**src/rtl/mips_mem_port_arbiter.sv**
```systemverilog
// mips_mem_port_arbiter
//   Shares one single-port unified memory between the IF stage (fetch) and
//   the MEM stage (load/store). Each access is granted in IDLE, runs for
//   WAIT_STATES+1 ACCESS cycles with the memory strobe held, and is completed
//   by a one-cycle ack in DONE with registered read data.
//
// Optional feature macro: MEM_ARB_STARVE_GUARD_EN
//   Defined   : a starve counter forces an IF grant after STARVE_LIMIT
//               consecutive MEM grants made while IF was waiting.
//   Undefined : strict MEM priority, no counter.
//
// Ports
//   clk, reset                 rising-edge clock, synchronous active-high reset
//   if_req_i / if_addr_i       fetch request (held until ack) and address
//   if_rdata_o / if_ack_o      fetched word and one-cycle completion pulse
//   if_stall_o                 if_req_i & ~if_ack_o
//   mem_req_i / mem_we_i       load/store request (held until ack), 1=store
//   mem_addr_i / mem_wdata_i   load/store address and store data
//   mem_rdata_o / mem_ack_o    load data and one-cycle completion pulse
//   mem_stall_o                mem_req_i & ~mem_ack_o
//   ram_addr_o, ram_re_o,
//   ram_we_o, ram_wdata_o      memory macro command (valid during ACCESS)
//   ram_rdata_i                combinational read data from the macro
//   busy_o                     high whenever an access is in progress
module mips_mem_port_arbiter #(
  parameter int DATA_WIDTH   = 32,
  parameter int ADDR_WIDTH   = 32,
  parameter int WAIT_STATES  = 1,
  parameter int STARVE_LIMIT = 4
) (
  input  logic                  clk,
  input  logic                  reset,
  input  logic                  if_req_i,
  input  logic [ADDR_WIDTH-1:0] if_addr_i,
  output logic [DATA_WIDTH-1:0] if_rdata_o,
  output logic                  if_ack_o,
  output logic                  if_stall_o,
  input  logic                  mem_req_i,
  input  logic                  mem_we_i,
  input  logic [ADDR_WIDTH-1:0] mem_addr_i,
  input  logic [DATA_WIDTH-1:0] mem_wdata_i,
  output logic [DATA_WIDTH-1:0] mem_rdata_o,
  output logic                  mem_ack_o,
  output logic                  mem_stall_o,
  output logic [ADDR_WIDTH-1:0] ram_addr_o,
  output logic                  ram_re_o,
  output logic                  ram_we_o,
  output logic [DATA_WIDTH-1:0] ram_wdata_o,
  input  logic [DATA_WIDTH-1:0] ram_rdata_i,
  output logic                  busy_o
);

  typedef enum logic [1:0] {S_IDLE, S_ACCESS, S_DONE} state_e;
  typedef enum logic [1:0] {OWN_NONE, OWN_IF, OWN_MEM} owner_e;

  state_e                state_q, state_d;
  owner_e                owner_q, owner_d;
  logic [ADDR_WIDTH-1:0] addr_q, addr_d;
  logic                  we_q, we_d;
  logic [DATA_WIDTH-1:0] wdata_q, wdata_d;
  logic [3:0]            cnt_q, cnt_d;
  logic [DATA_WIDTH-1:0] if_rdata_q, if_rdata_d;
  logic [DATA_WIDTH-1:0] mem_rdata_q, mem_rdata_d;
  logic                  grant_mem, grant_if;

`ifdef MEM_ARB_STARVE_GUARD_EN
  logic [3:0] starve_q, starve_d;
  logic       force_if;

  // IF has watched STARVE_LIMIT MEM grants go by: it takes this slot.
  assign force_if  = if_req_i && (starve_q == 4'(STARVE_LIMIT));
  assign grant_mem = mem_req_i && !force_if;
`else
  // The older instruction (MEM stage) always proceeds first.
  assign grant_mem = mem_req_i;
`endif
  assign grant_if = if_req_i && !grant_mem;

  // NOTE: every combinational output gets a default first, so no path through
  // the case statement leaves a signal unassigned and no latch is inferred.
  always_comb begin
    state_d     = state_q;
    owner_d     = owner_q;
    addr_d      = addr_q;
    we_d        = we_q;
    wdata_d     = wdata_q;
    cnt_d       = cnt_q;
    if_rdata_d  = if_rdata_q;
    mem_rdata_d = mem_rdata_q;
`ifdef MEM_ARB_STARVE_GUARD_EN
    starve_d    = starve_q;
`endif
    unique case (state_q)
      S_IDLE: begin
        if (grant_mem) begin
          owner_d = OWN_MEM;
          addr_d  = mem_addr_i;
          we_d    = mem_we_i;
          wdata_d = mem_wdata_i;
          cnt_d   = 4'(WAIT_STATES);
          state_d = S_ACCESS;
`ifdef MEM_ARB_STARVE_GUARD_EN
          if (if_req_i && starve_q != 4'hF) starve_d = starve_q + 4'd1;
`endif
        end else if (grant_if) begin
          owner_d = OWN_IF;
          addr_d  = if_addr_i;
          we_d    = 1'b0;
          wdata_d = '0;
          cnt_d   = 4'(WAIT_STATES);
          state_d = S_ACCESS;
`ifdef MEM_ARB_STARVE_GUARD_EN
          starve_d = 4'd0;
`endif
        end
      end
      S_ACCESS: begin
        if (cnt_q == 4'd0) begin
          // Stores load the register too; mem_rdata_o is don't-care then.
          if (owner_q == OWN_IF) if_rdata_d  = ram_rdata_i;
          else                   mem_rdata_d = ram_rdata_i;
          state_d = S_DONE;
        end else begin
          cnt_d = cnt_q - 4'd1;
        end
      end
      S_DONE: begin
        owner_d = OWN_NONE;
        state_d = S_IDLE;
      end
      default: state_d = S_IDLE;
    endcase
  end

  // NOTE: sequential state uses non-blocking assignments only, so every
  // register samples the pre-edge value of every other register.
  always_ff @(posedge clk) begin
    if (reset) begin
      // NOTE: the read-data registers are reset as well, so both rdata outputs
      // read zero after reset instead of stale data from an abandoned access.
      state_q     <= S_IDLE;
      owner_q     <= OWN_NONE;
      addr_q      <= '0;
      we_q        <= 1'b0;
      wdata_q     <= '0;
      cnt_q       <= 4'd0;
      if_rdata_q  <= '0;
      mem_rdata_q <= '0;
`ifdef MEM_ARB_STARVE_GUARD_EN
      starve_q    <= 4'd0;
`endif
    end else begin
      state_q     <= state_d;
      owner_q     <= owner_d;
      addr_q      <= addr_d;
      we_q        <= we_d;
      wdata_q     <= wdata_d;
      cnt_q       <= cnt_d;
      if_rdata_q  <= if_rdata_d;
      mem_rdata_q <= mem_rdata_d;
`ifdef MEM_ARB_STARVE_GUARD_EN
      starve_q    <= starve_d;
`endif
    end
  end

  logic in_access;
  assign in_access = (state_q == S_ACCESS);

  // Memory command is only driven during ACCESS; strobes repeat every
  // ACCESS cycle, which the macro treats as idempotent.
  assign ram_addr_o  = in_access ? addr_q  : '0;
  assign ram_wdata_o = in_access ? wdata_q : '0;
  assign ram_re_o    = in_access && !we_q;
  assign ram_we_o    = in_access &&  we_q;

  assign if_ack_o    = (state_q == S_DONE) && (owner_q == OWN_IF);
  assign mem_ack_o   = (state_q == S_DONE) && (owner_q == OWN_MEM);
  assign if_rdata_o  = if_rdata_q;
  assign mem_rdata_o = mem_rdata_q;
  assign if_stall_o  = if_req_i  && !if_ack_o;
  assign mem_stall_o = mem_req_i && !mem_ack_o;
  assign busy_o      = (state_q != S_IDLE);

endmodule

```
**config.mk**
```make
export PLATFORM = ihp-sg13g2
export DESIGN_NAME = mips_mem_port_arbiter
export DESIGN_NICKNAME = d
export VERILOG_FILES = /design/src/rtl/mips_mem_port_arbiter.sv
export SDC_FILE = /design/constraint.sdc
export NUM_CORES = 1
export LEC_CHECK = 0
export BUFFER_PORTS_ARGS = -buffer_cell sg13g2_buf_2
export CAP_MARGIN = 10
export CORE_MARGIN = 20
export CORE_UTILIZATION = 55
export CTS_CLUSTER_SIZE = 4
export DETAILED_ROUTE_END_ITERATION = 16
export HOLD_SLACK_MARGIN = 0.1
export PLACE_DENSITY = 0.95
export SLEW_MARGIN = 20
export SYNTH_ARGS = -nofsm -noshare
export SYNTH_HDL_FRONTEND = slang
export SYNTH_SLANG_ARGS = --single-unit
```
**constraint.sdc**
```tcl
create_clock -name clk -period 3.6 [get_ports clk]
set_clock_uncertainty 0.1 [all_clocks]
set_input_delay 0.18 -clock clk [delete_from_list [all_inputs] [get_ports clk]]
set_output_delay 0.18 -clock clk [all_outputs]
set_load 0.02 [all_outputs]
```
==> impl_results.md, run 1 <==
- Routed Antenna Nets: 0
- Setup bufs post-CTS: 0
- Max Cap Violations: 0
- Least-Margin Pin Slew: 0.308 ns
- Top cell type's share of synthesized area: 52.5%
- Pwr Density: 246 nW/um^2
- Die Y: 192 um
- Sequential area share after synthesis: 52.5%
- Worst path arrival time: 1.99 ns
- Clk sinks: 137
- Drt via density: 6.37
- GRT Residual Overflow: 0
- RePlAce Congestion: 0.589
- Iteration count of the initial detailed-routing pass: 7
- Critical path launch point type: register
- Worst Slack Setup Final: 1.33 ns
- Leading area contributor after synthesis: dfrbpq_1
- Cts bufs inserted: 49
- Detail Route Metal3 WL: 17.6 mm
- Failing checks: max-fanout violations
- Crit Path Class: reg -> out
- Rows: 39
- Final Hold Vio Count: 0
- N_taps: 0
- Crit path max fanout: 8
- Clock tree buffer depth: 3
- Metal4 wire len: 5.72 mm
- Final period util: 63.1%
- Share of post-route cells with drive strength above 1: 24.0%
- Synth-to-Final Area Change: 56.0%
- Largest stage delay on the critical path: 0.30 ns
- Initial Util: 56.9%
- CTS tree: done
- Worst-path clk slew: 0.03 ns
- Period minus WS final: 2.27 ns
- IO Port Bufs: 267
- WP data required: 3.32 ns
- Largest net degree at the start of global routing: 17
- Final wirelength: 46.6 mm
- Register bit total from synthesis: 137
- Total track usage: 16.5%
- CTS resizes: 0
- Worst IR drop on VDD: 0.00350 V
- Worst setup EP type: output pin
- DP Cell Count: 1,129
- Status: complete, but fails checks
- DR DRC count: 0
- Unique masters post-synth: 25
- Crit-path cells: nor2b_1 > buf_1 > buf_1 > buf_1 > buf_1 > and2_1 > buf_2
- Die X: 192 um
- Synth warnings: 1
- Final core area utilization: 88.8%
- F_max: 440 MHz
- Routed vias: 8,411
- Net count, final: 1,447
- Cell Area, Placed: 16,200 sq um
- Die area: 37,000 sq um
- Slowest cell on crit path: nor2b_1
- DR top layer: Metal5
- Setup TNS: 0 ns
- Post-route total power: 4.90 mW
- DRC marker count from the first detailed-route iteration: 912
- Initial antenna violation count: 0
- Post-synthesis area per instance: 18.0 sq um
- RSZ-0062 raised after global routing: no
- Mapped Cells: 709
- Post-DP HPWL: 24.7 mm
- Post-route cell area: 19,900 sq um
- Max-slew violations: 0
- Top post-synthesis cells by area: dfrbpq_1 53%, mux2_1 14%, nor2b_1 7.1%
- First-pass GRT wire length: 66.5 mm
- Vias in the first global route: 8,125
- Most used cell, CP: buf_1
- ANT cells: 0
- Endpoints failing setup: 0
- H-tree levels: 5
- Clk root buf: buf_8
- Worst hold slack: 0.172 ns
- Static Leakage: 392 nW
- Worst slack, placed: 1.81 ns
- Max-slew headroom: 87.7%
- Ports: 268
- Core Area: 22,400 sq um
- Post-Syn Area: 12,800 sq um
- Wire length per cell: 35.3 um
- Worst hold path class: in -> reg
- Fillers: 522
- Post-Layout Cell Count: 1,321
- Max-fanout violation count: 1
- Clock insertion delay at the later pin of the skew report: 0.37 ns
- Metal2 Wirelength: 23.2 mm
-- final timing paths --
path	startpoint	slack (ns)	to	cells past startpoint
worst max-delay path	state_q[0]	1.33	ram_wdata_o[20]	7
worst min-delay path	mem_req_i	0.17	addr_q[30]	4
worst max register to register	cnt_q[0]	1.67	if_rdata_o[26]	6
worst min register to register	addr_q[15]	0.20	addr_q[15]	2
-- registers in the layout (all words and copies together), names as in the netlist --
register and flops:
mem_rdata_o 32, cnt_q 4, we_q 1, owner_q 2, wdata_q 32, state_q 2, addr_q 32, if_rdata_o 32
-- where the power goes --
part	switching, mW	internal [mW]	total (mW)
clock network	0.612	1.32	1.94
logic	0.374	0.325	0.699
registers	0.0545	2.22	2.27
total	1.04	3.86	4.90
-- area by class of cell --
type / count / area (sq um) / share of cell area [%]
clock inverter: 9 / 49.0 / 0.246
clock buffer: 49 / 1500 / 7.55
sequential: 137 / 6710 / 33.7
timing repair buffer: 488 / 5240 / 26.3
inverter: 6 / 32.7 / 0.164
tie: 137 / 994 / 4.99
multi-input combinational: 495 / 5390 / 27.1
-- cells in the final DEF, fill, tap and decap left out --
cell type / instances
nor4_1: 2
inv_1: 15
buf_1: 87
o21ai_1: 35
a21oi_1: 69
buf_16: 16
buf_8: 33
nand2b_1: 4
nor2b_1: 100
dfrbpq_1: 137
or4_1: 1
nor3_1: 66
a221oi_1: 2
nand3_1: 35
a22oi_1: 1
a21o_1: 3
or2_1: 2
mux2_1: 96
nand2_1: 3
nor2_1: 8
nor3_2: 1
and2_1: 65
buf_2: 267
tiehi: 137
dlygate4sd3_1: 134
and4_1: 2
-- per-layer routing --
metal | vias up | GRT usage (%)
Metal1 | 3624 | -
Metal2 | 4013 | 44.3
Metal3 | 754 | 21.2
Metal4 | 20 | 3.55
Metal5 | - | 0
-- cells by family after synthesis --
logic type,Yosys count,synth area share (%)
mux,96,13.6
flops,137,52.5
compound gates,110,8.00
other cells,1,0.0568
buf+inv,76,5.18
simple gates,289,20.6
-- repair_timing --
action	in CTS	in global routing
hold endpoints to repair	131	0
hold buffers	134	0
endpoints found under the setup margin	0	0
-- synthesized netlist by cell type (all sizes together) --
| library cell | n |
|---|---|
| a21o | 3 |
| a21oi | 69 |
| a221oi | 2 |
| a22oi | 1 |
| and2 | 65 |
| and4 | 2 |
| buf | 70 |
| dfrbpq | 137 |
| inv | 6 |
| mux2 | 96 |
| nand2 | 3 |
| nand2b | 4 |
| nand3 | 35 |
| nor2 | 8 |
| nor2b | 100 |
| nor3 | 67 |
| nor4 | 2 |
| o21ai | 35 |
| or2 | 2 |
| or4 | 1 |
| tiehi | 1 |
-- worst max-delay path: cells and delay by family, from the launching register on --
family	cells	cell delay, ns
buffers and inverters	5	0.95
flip-flops	1	0.24
AND/OR/NAND/NOR	2	0.44
Power figures use the tool's default switching activity.
==> inputs of run 2 (changes only) <==
Settings changed: CORE_UTILIZATION 55 to 52, PLACE_DENSITY 0.95 to 0.92.
Clock period 3.6 ns to 2.2 ns, I/O delays scaled along.
==> run 2 against run 1 <==
Compared with the run above: the run still ends with max-fanout violations unresolved; largest cell class unchanged; largest power group unchanged; hold slack gained 0.031 ns; design area grew 0.79%; clock power increased by 62%; critical path depth stayed put; sequential cell count stayed put; critical path type unchanged.
==> impl_results.md, run 2 (synthesis gave the netlist of run 1 again) <==
- Status: complete, but fails checks (unchanged)
- Failing checks: max-fanout violations (unchanged)
- Initial Util: 54.0% (was 56.9%)
- N_taps: 0 (unchanged)
- Max Cap Violations: 0 (unchanged)
- Worst slack, placed: 0.583 ns (was 1.81 ns)
- Worst Slack Setup Final: 0.133 ns (was 1.33 ns)
- Largest stage delay on the critical path: 0.24 ns (was 0.30 ns)
- Wire length per cell: 32.6 um (was 35.3 um)
- Most used cell, CP: buf_1 (unchanged)
- CTS tree: done (unchanged)
- Metal4 wire len: 4.19 mm (was 5.72 mm)
- Detail Route Metal3 WL: 17.0 mm (was 17.6 mm)
- IO Port Bufs: 267 (unchanged)
- Cts bufs inserted: 49 (unchanged)
- Commonest non-fill, non-tap cells in the layout: 271 x buf_2, 137 x dfrbpq_1, 137 x tiehi, 137 x dlygate4sd3_1, 100 x nor2b_1 (was 267 x buf_2, 137 x dfrbpq_1, 137 x tiehi)
- Top Family by Delay on Critical Path: buffers and inverters (unchanged)
- Endpoints failing setup: 0 (unchanged)
- Clock insertion delay at the later pin of the skew report: 0.37 ns (about the same)
- Slowest cell on crit path: dfrbpq_1 (was nor2b_1)
- Final Hold Vio Count: 0 (unchanged)
- Vias in the first global route: 8,044 (was 8,125)
- Period minus WS final: 2.07 ns
- Setup slack, reg-to-reg: 0.27 ns (was 1.67 ns)
- Critical path launch point type: register (unchanged)
- Worst Reg-to-Reg Cells: 5 (was 6)
- Worst setup EP type: output pin (unchanged)
- Clk sinks: 137 (unchanged)
- Clk root buf: buf_8 (unchanged)
- DR DRC count: 0 (unchanged)
- Initial antenna violation count: 0 (unchanged)
- Crit Path Class: reg -> out (unchanged)
- RSZ-0062 raised after global routing: no (unchanged)
- Hold path cells: 2 (was 4)
- H-tree levels: 5 (unchanged)
- Clock tree buffer depth: 3 (unchanged)
- Critical Path Stages: 7 (unchanged)
- Pwr Density: 398 nW/um^2 (was 246 nW/um^2)
- Worst Path Buf+Inv: 5 (unchanged)
- Synth-to-Final Area Change: 57.2% (was 56.0%)
- Worst path arrival time: 1.86 ns (was 1.99 ns)
- Post-DP HPWL: 25.3 mm (was 24.7 mm)
- Crit-path cells: nor2b_1 > buf_1 > buf_1 > buf_1 > buf_1 > and2_1 > buf_2 (unchanged)
- Metal2 Wirelength: 22.4 mm (was 23.2 mm)
- DRC marker count from the first detailed-route iteration: 863 (was 912)
- Drt via density: 6.12 (was 6.37)
- Net count, final: 1,463 (was 1,447)
- Core Area: 23,700 sq um (was 22,400 sq um)
- Static Leakage: 459 nW (was 392 nW)
- Max-slew headroom: 80.6% (was 87.7%)
- F_max: 484 MHz
- Final period util: 94.0%
- Ports: 268 (unchanged)
- Setup TNS: 0 ns (unchanged)
- Most common cell after layout, fill and taps aside: buf_2 (unchanged)
- Crit path max fanout: 8 (unchanged)
- Die area: 38,700 sq um (was 37,000 sq um)
- Max-fanout violation count: 1 (unchanged)
- Die X: 197 um (was 192 um)
- RePlAce Congestion: 0.598 (was 0.589)
- ANT cells: 0 (unchanged)
- WP data required: 1.99 ns (was 3.32 ns)
- Final wirelength: 43.6 mm (was 46.6 mm)
- Iteration count of the initial detailed-routing pass: 5 (was 7)
- Setup bufs post-CTS: 0 (unchanged)
- Reg-to-reg startpoint: cnt_q[0] (unchanged)
- First-pass GRT wire length: 64.6 mm (was 66.5 mm)
- Rows: 40 (was 39)
- Total track usage: 14.8% (was 16.5%)
- Largest net degree at the start of global routing: 17 (unchanged)
- Hold Startpoint: addr_q[12] (was mem_req_i)
- Reg2Reg Capture Point: if_rdata_o[21] (was if_rdata_o[26])
- Least-Margin Pin Slew: 0.486 ns (was 0.308 ns)
- Worst hold path class: reg -> reg (was in -> reg)
- Routed Antenna Nets: 0 (unchanged)
- Min-Delay Endpoint: addr_q[12] (was addr_q[30])
- Worst-path clk slew: 0.03 ns (about the same)
- Share of post-route cells with drive strength above 1: 24.1% (was 24.0%)
- Die Y: 197 um (was 192 um)
- GRT Residual Overflow: 0 (unchanged)
- Worst IR drop on VDD: 0.00592 V (was 0.00350 V)
- Routed vias: 8,181 (was 8,411)
- Max-slew violations: 0 (unchanged)
[run 2: layer usage]
metal / vias up / part of all wire [%] / global-route usage [%]
Metal5: - / 0.14 / 0
Metal4: 13 / 9.6 / 2.29
Metal2: 3886 / 51 / 40.0
Metal3: 631 / 39 / 19.6
Metal1: 3651 / - / -
[run 2: tightest hold or removal path, cell delays in order (launching register included)]
cell      delay [ns]
dfrbpq_1        0.18
a21oi_1         0.05
nor3_1          0.04
[run 2: per-stage QoR]
step	cell area, sq um	utilization, %	instances	hold WS, ns	total power, mW
final	20100	84.9	1337	0.203	8.00
after global routing	20100	84.9	1337	0.200	8.19
after CTS	20100	84.9	1337	0.186	7.85
after detailed placement	16300	68.9	1142	0.187	4.60
after global placement	16300	68.9	1142	0.178	4.57
after floorplan	13800	-	845	0.126	4.28
[run 2: worst max-delay path by stage]
stage               start              to  slack (ns)
3_3_place_gp     cnt_q[0]   if_rdata_o[0]        0.72
4_1_cts        state_q[0]  ram_addr_o[12]        0.27
2_1_floorplan    cnt_q[0]  if_rdata_o[10]        0.98
6_report       state_q[0]  ram_addr_o[12]        0.13
3_5_place_dp   state_q[0]       addr_q[6]        0.58
5_1_grt        state_q[0]  ram_addr_o[12]        0.02
[run 2: area by class of cell]
cell class | count | area [sq um]
sequential | 137 | 6710
timing repair buffer | 504 | 5400
multi-input combinational | 495 | 5390
fill | 620 | 3580
clock buffer | 49 | 1500
tie | 137 | 994
clock inverter | 9 | 49.0
inverter | 6 | 32.7
[run 2: timing repair]
item	CTS	global route
resized for setup	0	0
hold endpoints to repair	134	0
hold buffers	137	0
[run 2: power by group]
group / switching, mW / internal, mW / total, mW
Clock: 0.973 / 2.17 / 3.14
Combinational: 0.600 / 0.543 / 1.14
Sequential: 0.0877 / 3.63 / 3.71
Total: 1.66 / 6.34 / 8.00
==> inputs of run 3 (changes only) <==
--- a/constraint.sdc
+++ b/constraint.sdc
@@ -4,2 +4,2 @@
 set_output_delay 0.11 -clock clk [all_outputs]
-set_load 0.02 [all_outputs]
+set_load 0.05 [all_outputs]
==> run 3 against run 2 <==
Compared with the run above: the run still ends with max-fanout violations unresolved; via count is 1.0% lower; sequential cell count stayed put; sequential share of layout area hardly changed; setup slack better by 0.044 ns; maximum frequency is 2.2% higher; design area hardly changed; largest power group unchanged.
==> impl_results.md, run 3 (synthesis gave the netlist of run 1 again) <==
- RePlAce Congestion: 0.594 (was 0.598)
- Routed vias: 8,099 (was 8,181)
- Die area: 38,700 sq um (unchanged)
- Critical path launch point type: register (unchanged)
- Rows: 40 (unchanged)
- Iteration count of the initial detailed-routing pass: 5 (unchanged)
- Period minus WS final: 2.02 ns (was 2.07 ns)
- Largest net degree at the start of global routing: 17 (unchanged)
- Drt via density: 6.06 (was 6.12)
- GRT Residual Overflow: 0 (unchanged)
- Worst setup EP type: output pin (unchanged)
- Clock tree buffer depth: 3 (unchanged)
- RSZ-0062 raised after global routing: no (unchanged)
- Worst-path clk slew: 0.02 ns (was 0.03 ns)
- DRC marker count from the first detailed-route iteration: 879 (was 863)
- Metal2 Wirelength: 22.5 mm (was 22.4 mm)
- Post-route cell area: 20,100 sq um (about the same)
- Failing checks: max-fanout violations (unchanged)
- Cts bufs inserted: 49 (unchanged)
- Reg-to-reg startpoint: state_q[0] (was cnt_q[0])
- Crit path launch: state_q[0] (unchanged)
- Most common cell after layout, fill and taps aside: buf_2 (unchanged)
- Setup bufs post-CTS: 0 (unchanged)
- Max-slew headroom: 81.5% (was 80.6%)
- WP data required: 1.99 ns (about the same)
- Status: complete, but fails checks (unchanged)
- Clk root buf: buf_8 (unchanged)
- Final period util: 92.0% (was 94.0%)
- Share of post-route cells with drive strength above 1: 24.0% (was 24.1%)
- Static Leakage: 453 nW (was 459 nW)
- N_taps: 0 (unchanged)
- Crit path max fanout: 8 (unchanged)
- Setup TNS: 0 ns (unchanged)
- Least-Margin Pin Slew: 0.464 ns (was 0.486 ns)
- Net count, final: 1,463 (unchanged)
- Sequential cell area: 6710 sq um (unchanged)
- Worst hold path class: reg -> reg (unchanged)
- Metal4 wire len: 4.06 mm (was 4.19 mm)
- Multi-input logic area: 5390 sq um (unchanged)
- H-tree levels: 5 (unchanged)
- IO Port Bufs: 267 (unchanged)
- Hold Startpoint: addr_q[16] (was addr_q[12])
- Initial antenna violation count: 0 (unchanged)
- Clock insertion delay at the later pin of the skew report: 0.36 ns (was 0.37 ns)
- Worst IR drop on VDD: 0.00900 V (was 0.00592 V)
- CTS tree: done (unchanged)
- Final core area utilization: 84.9% (about the same)
- First-pass GRT wire length: 63.5 mm (was 64.6 mm)
- Synth-to-Final Area Change: 57.3% (was 57.2%)
- Detail Route Metal3 WL: 17.2 mm (was 17.0 mm)
- Pwr Density: 404 nW/um^2 (was 398 nW/um^2)
- Ports: 268 (unchanged)
- Total track usage: 14.7% (was 14.8%)
- Cell Area, Placed: 16,300 sq um (about the same)
- Commonest non-fill, non-tap cells in the layout: 270 x buf_2, 138 x dlygate4sd3_1, 137 x dfrbpq_1, 137 x tiehi, 100 x nor2b_1 (was 271 x buf_2, 137 x dfrbpq_1, 137 x tiehi, 137 x dlygate4sd3_1, 100 x nor2b_1)
- DR DRC count: 0 (unchanged)
- Routed Antenna Nets: 0 (unchanged)
- Final wirelength: 43.8 mm (was 43.6 mm)
- Final Hold Vio Count: 0 (unchanged)
- ANT cells: 0 (unchanged)
- Clk sinks: 137 (unchanged)
- Die X: 197 um (unchanged)
- Endpoints failing setup: 0 (unchanged)
- Core Area: 23,700 sq um (unchanged)
- Fillers: 655 (was 620)
- Initial Util: 54.0% (unchanged)
- Max-fanout violation count: 1 (unchanged)
- Post-DP HPWL: 25.3 mm (about the same)
- Crit Path Class: reg -> out (unchanged)
- Max-slew violations: 0 (unchanged)
- Worst path arrival time: 1.81 ns (was 1.86 ns)
- Max Cap Violations: 0 (unchanged)
- Wire length per cell: 32.8 um (was 32.6 um)
- F_max: 494 MHz (was 484 MHz)
- Vias in the first global route: 7,889 (was 8,044)
- Die Y: 197 um (unchanged)
==> run 3: cell count changes in the layout (fill, tap and decap cells not counted), sizes merged <==
| cell | change |
|---|---|
| dlygate4sd3 | +1 |
| buf | -1 |
==> run 3: path summary, 6_finish.rpt <==
kind              slack, ns  cells after the start       endpoint
setup / recovery       0.18                      7  ram_addr_o[3]
hold / removal         0.20                      2     addr_q[16]
hold reg to reg        0.20                      2     addr_q[16]
setup reg to reg       0.20                      7     wdata_q[3]
==> run 3: worst max-delay path, cell delays in order (launching register included) <==
cell	delay, ns
dfrbpq_1	0.25
nor2b_1	0.23
buf_1	0.18
buf_1	0.18
buf_2	0.17
buf_1	0.17
and2_1	0.12
buf_2	0.14
==> run 3: per-layer routing <==
metal	global-route usage (%)	part of all wire, %	up-vias
Metal5	0	0.11	-
Metal4	2.44	9.3	16
Metal3	19.6	39	589
Metal1	-	-	3650
Metal2	39.2	51	3844
==> run 3: where the power goes <==
group / internal, mW / switching [mW] / total (mW)
registers: 3.63 / 0.0854 / 3.71
logic: 0.548 / 0.740 / 1.29
clock network: 2.17 / 0.958 / 3.12
total: 6.34 / 1.78 / 8.12
==> run 3: through the flow <==
| stage | setup slack, ns | std cells | hold slack, ns | total power [mW] |
|---|---|---|---|---|
| floorplan | 0.723 | 845 | 0.126 | 4.42 |
| detailed placement | 0.583 | 1141 | 0.182 | 4.74 |
| global route | 0.0546 | 1337 | 0.189 | 8.32 |
| finish | 0.176 | 1337 | 0.200 | 8.12 |
| global placement | 0.690 | 1141 | 0.178 | 4.70 |
| CTS | 0.163 | 1337 | 0.183 | 7.99 |
==> run 3: area by class of cell <==
| type | count | area share [%] |
|---|---|---|
| Sequential cell | 137 | 33.4 |
| Timing Repair Buffer | 504 | 26.9 |
| Multi-Input combinational cell | 495 | 26.8 |
| Clock buffer | 49 | 7.49 |
| Tie cell | 137 | 4.95 |
| Clock inverter | 9 | 0.244 |
| Inverter | 6 | 0.163 |
==> run 3: what timing repair did <==
action | 4_1_cts | 5_1_grt
hold endpoints to repair | 133 | 0
endpoints found under the setup margin | 0 | 1
gates resized for setup | 0 | 1
hold buffers | 138 | 0
